$ cat src/rtl/pipe_hazard_ctrl.sv
// Pipeline hazard controller: load-use interlock, mispredict flush and
// data-memory freeze, with stall-cycle and mispredict event counters.
module pipe_hazard_ctrl (
    input  logic        i_clk,
    input  logic        i_reset,
    input  logic [4:0]  i_id_rs1,
    input  logic [4:0]  i_id_rs2,
    input  logic        i_id_rs1_used,
    input  logic        i_id_rs2_used,
    input  logic        i_ex_valid,
    input  logic        i_ex_memread,
    input  logic [4:0]  i_ex_rd,
    input  logic        i_mem_valid,
    input  logic        i_mem_memread,
    input  logic [4:0]  i_mem_rd,
    input  logic        i_ex_mispred,
    input  logic        i_dmem_stall,
    output logic        o_pc_stall,
    output logic        o_ifid_stall,
    output logic        o_idex_stall,
    output logic        o_exmem_stall,
    output logic        o_memwb_stall,
    output logic        o_ifid_flush,
    output logic        o_idex_flush,
    output logic [1:0]  o_state,
    output logic [31:0] o_cnt_stall,
    output logic [31:0] o_cnt_mispred
);

    localparam int unsigned CNT_W = 32;

    typedef enum logic [1:0] {
        RUN   = 2'd0,
        LU2   = 2'd1,
        LU1   = 2'd2,
        REDIR = 2'd3
    } state_t;

    state_t             state;
    state_t             state_nxt;
    logic               hit1_c;
    logic               hit2_c;
    logic               inc_stall_c;
    logic               inc_mispred_c;
    logic [CNT_W-1:0]   cnt_stall;
    logic [CNT_W-1:0]   cnt_mispred;

    // Load in EX / MEM whose destination a live ID source reads (x0 never hazards)
    assign hit1_c = i_ex_valid & i_ex_memread & (i_ex_rd != 5'd0) &
                    ((i_id_rs1_used & (i_id_rs1 == i_ex_rd)) |
                     (i_id_rs2_used & (i_id_rs2 == i_ex_rd)));
    assign hit2_c = i_mem_valid & i_mem_memread & (i_mem_rd != 5'd0) &
                    ((i_id_rs1_used & (i_id_rs1 == i_mem_rd)) |
                     (i_id_rs2_used & (i_id_rs2 == i_mem_rd)));

    // State register
    always_ff @(posedge i_clk) begin
        if (i_reset) begin
            state <= RUN;
        end else begin
            state <= state_nxt;
        end
    end

    // Next state: freeze holds, mispredict redirects from anywhere, else walk the stall
    always_comb begin
        state_nxt = state;
        if (i_dmem_stall) begin
            state_nxt = state;
        end else if (i_ex_mispred) begin
            state_nxt = REDIR;
        end else begin
            case (state)
                RUN: begin
                    if (hit1_c) begin
                        state_nxt = LU2;
                    end else if (hit2_c) begin
                        state_nxt = LU1;
                    end
                end
                LU2:     state_nxt = LU1;
                LU1:     state_nxt = RUN;
                REDIR:   state_nxt = RUN;
                default: state_nxt = RUN;
            endcase
        end
    end

    // Stall/flush controls and counter increment strobes from state and inputs
    always_comb begin
        o_pc_stall    = 1'b0;
        o_ifid_stall  = 1'b0;
        o_idex_stall  = 1'b0;
        o_exmem_stall = 1'b0;
        o_memwb_stall = 1'b0;
        o_ifid_flush  = 1'b0;
        o_idex_flush  = 1'b0;
        inc_stall_c   = 1'b0;
        inc_mispred_c = 1'b0;
        if (i_reset) begin
            inc_stall_c = 1'b0;
        end else if (i_dmem_stall) begin
            o_pc_stall    = 1'b1;
            o_ifid_stall  = 1'b1;
            o_idex_stall  = 1'b1;
            o_exmem_stall = 1'b1;
            o_memwb_stall = 1'b1;
        end else if (i_ex_mispred) begin
            o_ifid_flush  = 1'b1;
            o_idex_flush  = 1'b1;
            inc_mispred_c = 1'b1;
        end else begin
            case (state)
                RUN: begin
                    if (hit1_c | hit2_c) begin
                        o_pc_stall   = 1'b1;
                        o_ifid_stall = 1'b1;
                        o_idex_flush = 1'b1;
                        inc_stall_c  = 1'b1;
                    end
                end
                LU2, LU1: begin
                    o_pc_stall   = 1'b1;
                    o_ifid_stall = 1'b1;
                    o_idex_flush = 1'b1;
                    inc_stall_c  = 1'b1;
                end
                REDIR: begin
                    // Squash the wrong-path fetch still in flight behind the redirect
                    o_ifid_flush = 1'b1;
                end
                default: begin
                    o_ifid_flush = 1'b0;
                end
            endcase
        end
    end

    // Event counters, wrapping modulo 2^32
    always_ff @(posedge i_clk) begin
        if (i_reset) begin
            cnt_stall   <= '0;
            cnt_mispred <= '0;
        end else begin
            if (inc_stall_c) begin
                cnt_stall <= cnt_stall + CNT_W'(1);
            end
            if (inc_mispred_c) begin
                cnt_mispred <= cnt_mispred + CNT_W'(1);
            end
        end
    end

    assign o_state       = state;
    assign o_cnt_stall   = cnt_stall;
    assign o_cnt_mispred = cnt_mispred;

endmodule

$ cat config.mk
export PLATFORM = ihp-sg13g2
export DESIGN_NAME = pipe_hazard_ctrl
export DESIGN_NICKNAME = d
export VERILOG_FILES = /design/src/rtl/pipe_hazard_ctrl.sv
export SDC_FILE = /design/constraint.sdc
export NUM_CORES = 1
export LEC_CHECK = 0
export BUFFER_PORTS_ARGS = -buffer_cell sg13g2_buf_2
export CAP_MARGIN = 20
export CORE_UTILIZATION = 43
export DETAILED_ROUTE_END_ITERATION = 7
export PLACE_DENSITY = 0.67
export SLEW_MARGIN = 15
export SYNTH_ARGS = -nofsm -noshare
export SYNTH_HDL_FRONTEND = slang
export SYNTH_SLANG_ARGS = --single-unit
$ cat constraint.sdc
create_clock -name i_clk -period 5.8 [get_ports i_clk]
set_clock_uncertainty 0.1 [all_clocks]
set_input_delay 1.16 -clock i_clk [delete_from_list [all_inputs] [get_ports i_clk]]
set_output_delay 1.16 -clock i_clk [all_outputs]
set_load 0.05 [all_outputs]
== After elaboration in Yosys (flattened, before gate mapping) ==
Index checks and enable logic that the tools add are counted.
Word-level totals
  bits in registers: 66
  latch bits: 0
  memory bits (writable): 0
  memory bits (read-only): 0
  bits of input ports: 30
  output and inout bits: 73
  logic and storage cells: 56
  memories kept: 0
Operators by class
  add/sub/neg operators: 2
  multipliers: 0
  divide/modulo/power cells: 0
  $lt $le $gt $ge: 0
  equality and inequality tests: 8
  shifts and indexed selects: 0
  mux-type cells: 23
  bitwise operators: 14
  reduce and logical (&&, ||, !) cells: 6
Operator list (count)
  adder 32 x 1 -> 32 bit (second input constant): 2
  equality test 5 bit: 4
  two-way mux 1 bit: 18
  bitwise AND 1 bit: 10
  nonzero test 5 bit: 2
  two-way mux 2 bit: 3
  case mux 2 bit (3 select lines): 1
  equality test 2 bit (second input constant): 2
  != test 4 bit (second input constant): 1
  OR reduction 2 bit: 2
  OR 1 bit: 3
  equality test 2 x 1 -> 1 bit (second input constant): 1
  zero test 2 bit: 1
  case mux 1 bit (2 select lines): 1
  AND reduction 2 bit: 1
  NOT 1 bit: 1

== Depth between registers and ports, before layout ==
  depth after elaboration: 10
  gate-level depth with buffers: 11
  mapped depth without buffers: 7

== Worst setup path after synthesis ==
No wires, ideal clock.
  path type: in2out
  start: in i_ex_rd[3]
  end: out o_pc_stall
  arrival: 2.458 ns
  data required time: 4.540 ns
  setup slack: 2.082 ns
  cell stages on the path: 7
  buffers on the path: 1
  cells stage by stage: xor2_1 nor4_1 a22oi_1 nor3_1 nor2_1 a21oi_1 buf_1
On the way
  cells in the longest elaborated chain, start to end: 10
  elaborated cells between the ends (all ways): 14
  those cells by class: eq/ne (2); mux (5); bitwise (6); reduce/logical (1)
RTL lines
  start: declaration: RTL line 12  | input logic [4:0] i_ex_rd,
  equality test 5 bit (on tied branches): RTL line 50, 51
  bitwise AND 1 bit (on tied branches): RTL line 50, 51
  OR 1 bit: RTL line 50  | ((i_id_rs1_used & (i_id_rs1 == i_ex_rd)) |
  bitwise AND 1 bit *: RTL line 49  | assign hit1_c = i_ex_valid & i_ex_memread & (i_ex_rd != 5'd0) &
  OR 1 bit *: RTL line 115  | if (hit1_c | hit2_c) begin
  two-way mux 1 bit *
  case mux 1 bit (2 select lines) *
  two-way mux 1 bit * (3 in series)
  end: declaration: RTL line 18  | output logic o_pc_stall,
Mark *: on every way between the ends. The rest lies on a longest branch, timed or not.

== Final worst setup path ==
  start: in i_ex_rd[3]
  end: out o_idex_flush
On the way
  cells in the longest elaborated chain, start to end: 10
  elaborated cells between the ends (all ways): 14
  those cells by class: eq/ne (2); mux (5); bitwise (6); reduce/logical (1)
RTL lines
  equality test 5 bit (on tied branches): RTL line 50, 51
  bitwise AND 1 bit (on tied branches): RTL line 50, 51
  OR 1 bit: RTL line 50
  bitwise AND 1 bit *: RTL line 49
  OR 1 bit *: RTL line 115
  two-way mux 1 bit *: RTL line 115
  case mux 1 bit (2 select lines) *: RTL line 113  | case (state)
  two-way mux 1 bit *: RTL line 108  | end else if (i_ex_mispred) begin
  two-way mux 1 bit *: RTL line 102  | end else if (i_dmem_stall) begin
  two-way mux 1 bit *: RTL line 100  | if (i_reset) begin
  end: declaration: RTL line 24  | output logic o_idex_flush,
Marked as above.

==> metrics.yaml <==
clock-sinks: 66
max_cap_violations: 0
clock_path_buffers: 2
post-cts-setup-buffers: 0
synthTopCellsByArea: "dfrbpq_1 (48%), xor2_1 (7.1%), nor2_1 (5.0%)"
drt_first_pass_iters: 4
drt_iter0_drc: 190
relSlewSlack_pct: 86.1
seqPwrFrac_pct: 60.6
finalSetupViolCount: 0
sw_frac_of_total_pct: 16.8
grt.total_usage_pct: 7.26
reg2reg_setup_slack_ns: 3.93
hold_path_startpoint: "o_cnt_stall[31]"
endpoint_kind: "output pin"
critPathTopFamily: "simple AND/OR/NAND/NOR gates"
grt.metal4_usage_pct: 0
ys_ff_latch: 66
critical_path_class: "in -> out"
worstSetupStartpointType: "input pin"
die_h_microns: 160
cts_tree: "done"
grt_max_degree: 17
crit_buf_inv: 2
cp_slowest_stage_delay_ns: 0.18
post_drt_wl_per_cell_microns: 21.9
io_pins: 103
vias: 3221
slew_violations: 0
pwr-share-clk_pct: 34.3
yosys.area.top_type: "dfrbpq_1"
required_ns: 4.54
die_w_microns: 160
synth.distinct_cells: 31
grt_pass1_vias: 3313
drc: 0
vias_per_cell: 5.32
cts_buffers: 17
yosysMostFrequentCell: "dfrbpq_1"
p_comb_share_pct: 5.1
holdBufCountCts: 0
powerDensity_mw_per_mm2: 120
cpMaxStageDelayCell: "nor2_1"
fillers: 844
reg2reg_from: "o_cnt_mispred[1]"
synth_compound_area_share_pct: 9.78
setup_tns_ns: 0
cts-root-buf: "buf_4"
status: "finished, violations left"
routed_wl_microns: 13300
final.min_clock_period_ns: 3.53
place_congestion: 0.588
cts_resized: 0
h-tree-depth: 4
internal_power_uw: 851
synth_comb_area_leader: "simple AND/OR/NAND/NOR gates"
syn_area_sq_mm: 0.00673
nNetsFinal: 624
ant_nets: 0
syn_inst: 414
fp-row-count: 32
antenna_cells: 0
post_synth.cell_area_avg_sq_um: 16.3
net-switching-power_uw: 172
ys_warn_count: 1
use_metal3_pct: 11.6
crit_chain: "buf_2 > xor2_1 > nor4_1 > a22oi_1 > nor2_1 > or2_1 > a21oi_1 > nor2b_1 > buf_2"
grt.metal2_usage_pct: 18.3
period_share_pct: 60.9
die_area_sq_mm: 0.0256
synthSimpleGateAreaFrac_pct: 24.7
areaGrowthSynthToFinish_pct: 26.2
clk_latency_ns: 0.33
crit_path_start: "i_ex_rd[3]"
synthXorXnorAreaFrac_pct: 12.1
clk_pin_slew_ns: 0.03
seq_area_frac_synth_pct: 48.0
synth_top_area_share_pct: 48.0
muxShareOfSynthArea_pct: 0.539
rsz0062_at_grt: "false"
hold_class: "reg -> reg"
yosys_most_used_dff: "dfrbpq_1"
fmax_ghz: 0.283
timing_hold_violations_final: 0
cp.arrival_ns: 2.27
grt-ovfl-total: 0
detailed_place_hpwl_microns: 10500
tightest_slew_ns: 0.348
power.leakage_nw: 451
drv_fanout: 1
drive_above_1_share_pct: 20.3
ir_drop_v: 0.00243
violations: "fanout limit"
busiest_layer: "Metal2"
cp_max_fo: 4
cp_common_cell: "buf_2"
antenna_found_initial: 0
grt_pass1_wl_microns: 21500
fin_util_pct: 56.3
core_sq_mm: 0.0151
initial_utilization_pct: 44.6
ys_top_cells_by_count: "dfrbpq_1 (66), nor2_1 (46), o21ai_1 (35)"
tap_cells: 0
io_buffers: 102
==> layout make-up <==
cell class	instances	area, sq um	area share, %
flip-flops and latches	66	3230	38.1
multi-input cells	306	3170	37.3
repair buffers	117	1030	12.2
tie cells	66	479	5.64
clock inverters	14	76.2	0.897
clock buffers	17	392	4.61
inverters	20	109	1.28
==> state kept, by name, indices dropped and copies added, names as in the netlist <==
| signal | flops |
|---|---|
| o_cnt_stall | 32 |
| o_state | 2 |
| o_cnt_mispred | 32 |
==> layer usage <==
metal	part of all wire [%]	wire, microns
Metal5	0	0
Metal4	1.1	145
Metal3	45	6000
Metal2	54	7140
==> tightest hold or removal path: stages (launching register included) <==
cell      delay (ns)
dfrbpq_1        0.19
o21ai_1         0.05
a21oi_1         0.05
==> power groups by stage <==
stage          combinational, mW  clock, mW  sequential, mW
2_1_floorplan             0.0306          0           0.630
3_3_place_gp              0.0509          0           0.626
3_5_place_dp              0.0516          0           0.627
4_1_cts                   0.0517      0.362           0.620
5_1_grt                   0.0578      0.383           0.620
6_report                  0.0522      0.351           0.620
==> through the flow <==
step / setup WS (ns) / cell area (sq um) / cells / hold slack [ns] / power [mW]
2_1_floorplan: 2.08 / 7200 / 479 / 0.342 / 0.660
3_3_place_gp: 2.28 / 8030 / 575 / 0.201 / 0.677
3_5_place_dp: 2.26 / 8030 / 575 / 0.222 / 0.678
4_1_cts: 2.26 / 8500 / 606 / 0.232 / 1.03
5_1_grt: 2.15 / 8500 / 606 / 0.251 / 1.06
6_report: 2.27 / 8500 / 606 / 0.228 / 1.02
==> placed cells by master, fill, tap and decap left out, drive strengths merged, types with 7 or more instances in the layout <==
cell type,Yosys,final
nor3,7,7
o21ai,35,35
dfrbpq,66,66
nand3,18,18
nor4,11,11
tiehi,1,66
xnor2,23,23
inv,20,34
xor2,33,33
buf,21,134
and2,12,12
nand4,14,14
nand2,25,25
a21oi,31,31
or3,24,24
nor2,48,48
==> path summary, 6_finish.rpt <==
check / to / cells past startpoint
worst min register to register: o_cnt_stall[31] / 2
worst min-delay path: o_cnt_stall[31] / 2
worst max-delay path: o_idex_flush / 9
worst max register to register: o_cnt_mispred[27] / 7
==> kinds of logic (layout without fill, tap and decap cells) <==
group	after synthesis	in the layout
AOI/OAI and AO/OA	71	71
xor gates and xnor gates	56	56
buffers and inverters	41	168
DFF	66	66
muxes	2	2
other	1	66
and+or+nand+nor	177	177
No activity file was read; power rests on OpenSTA's default activity.
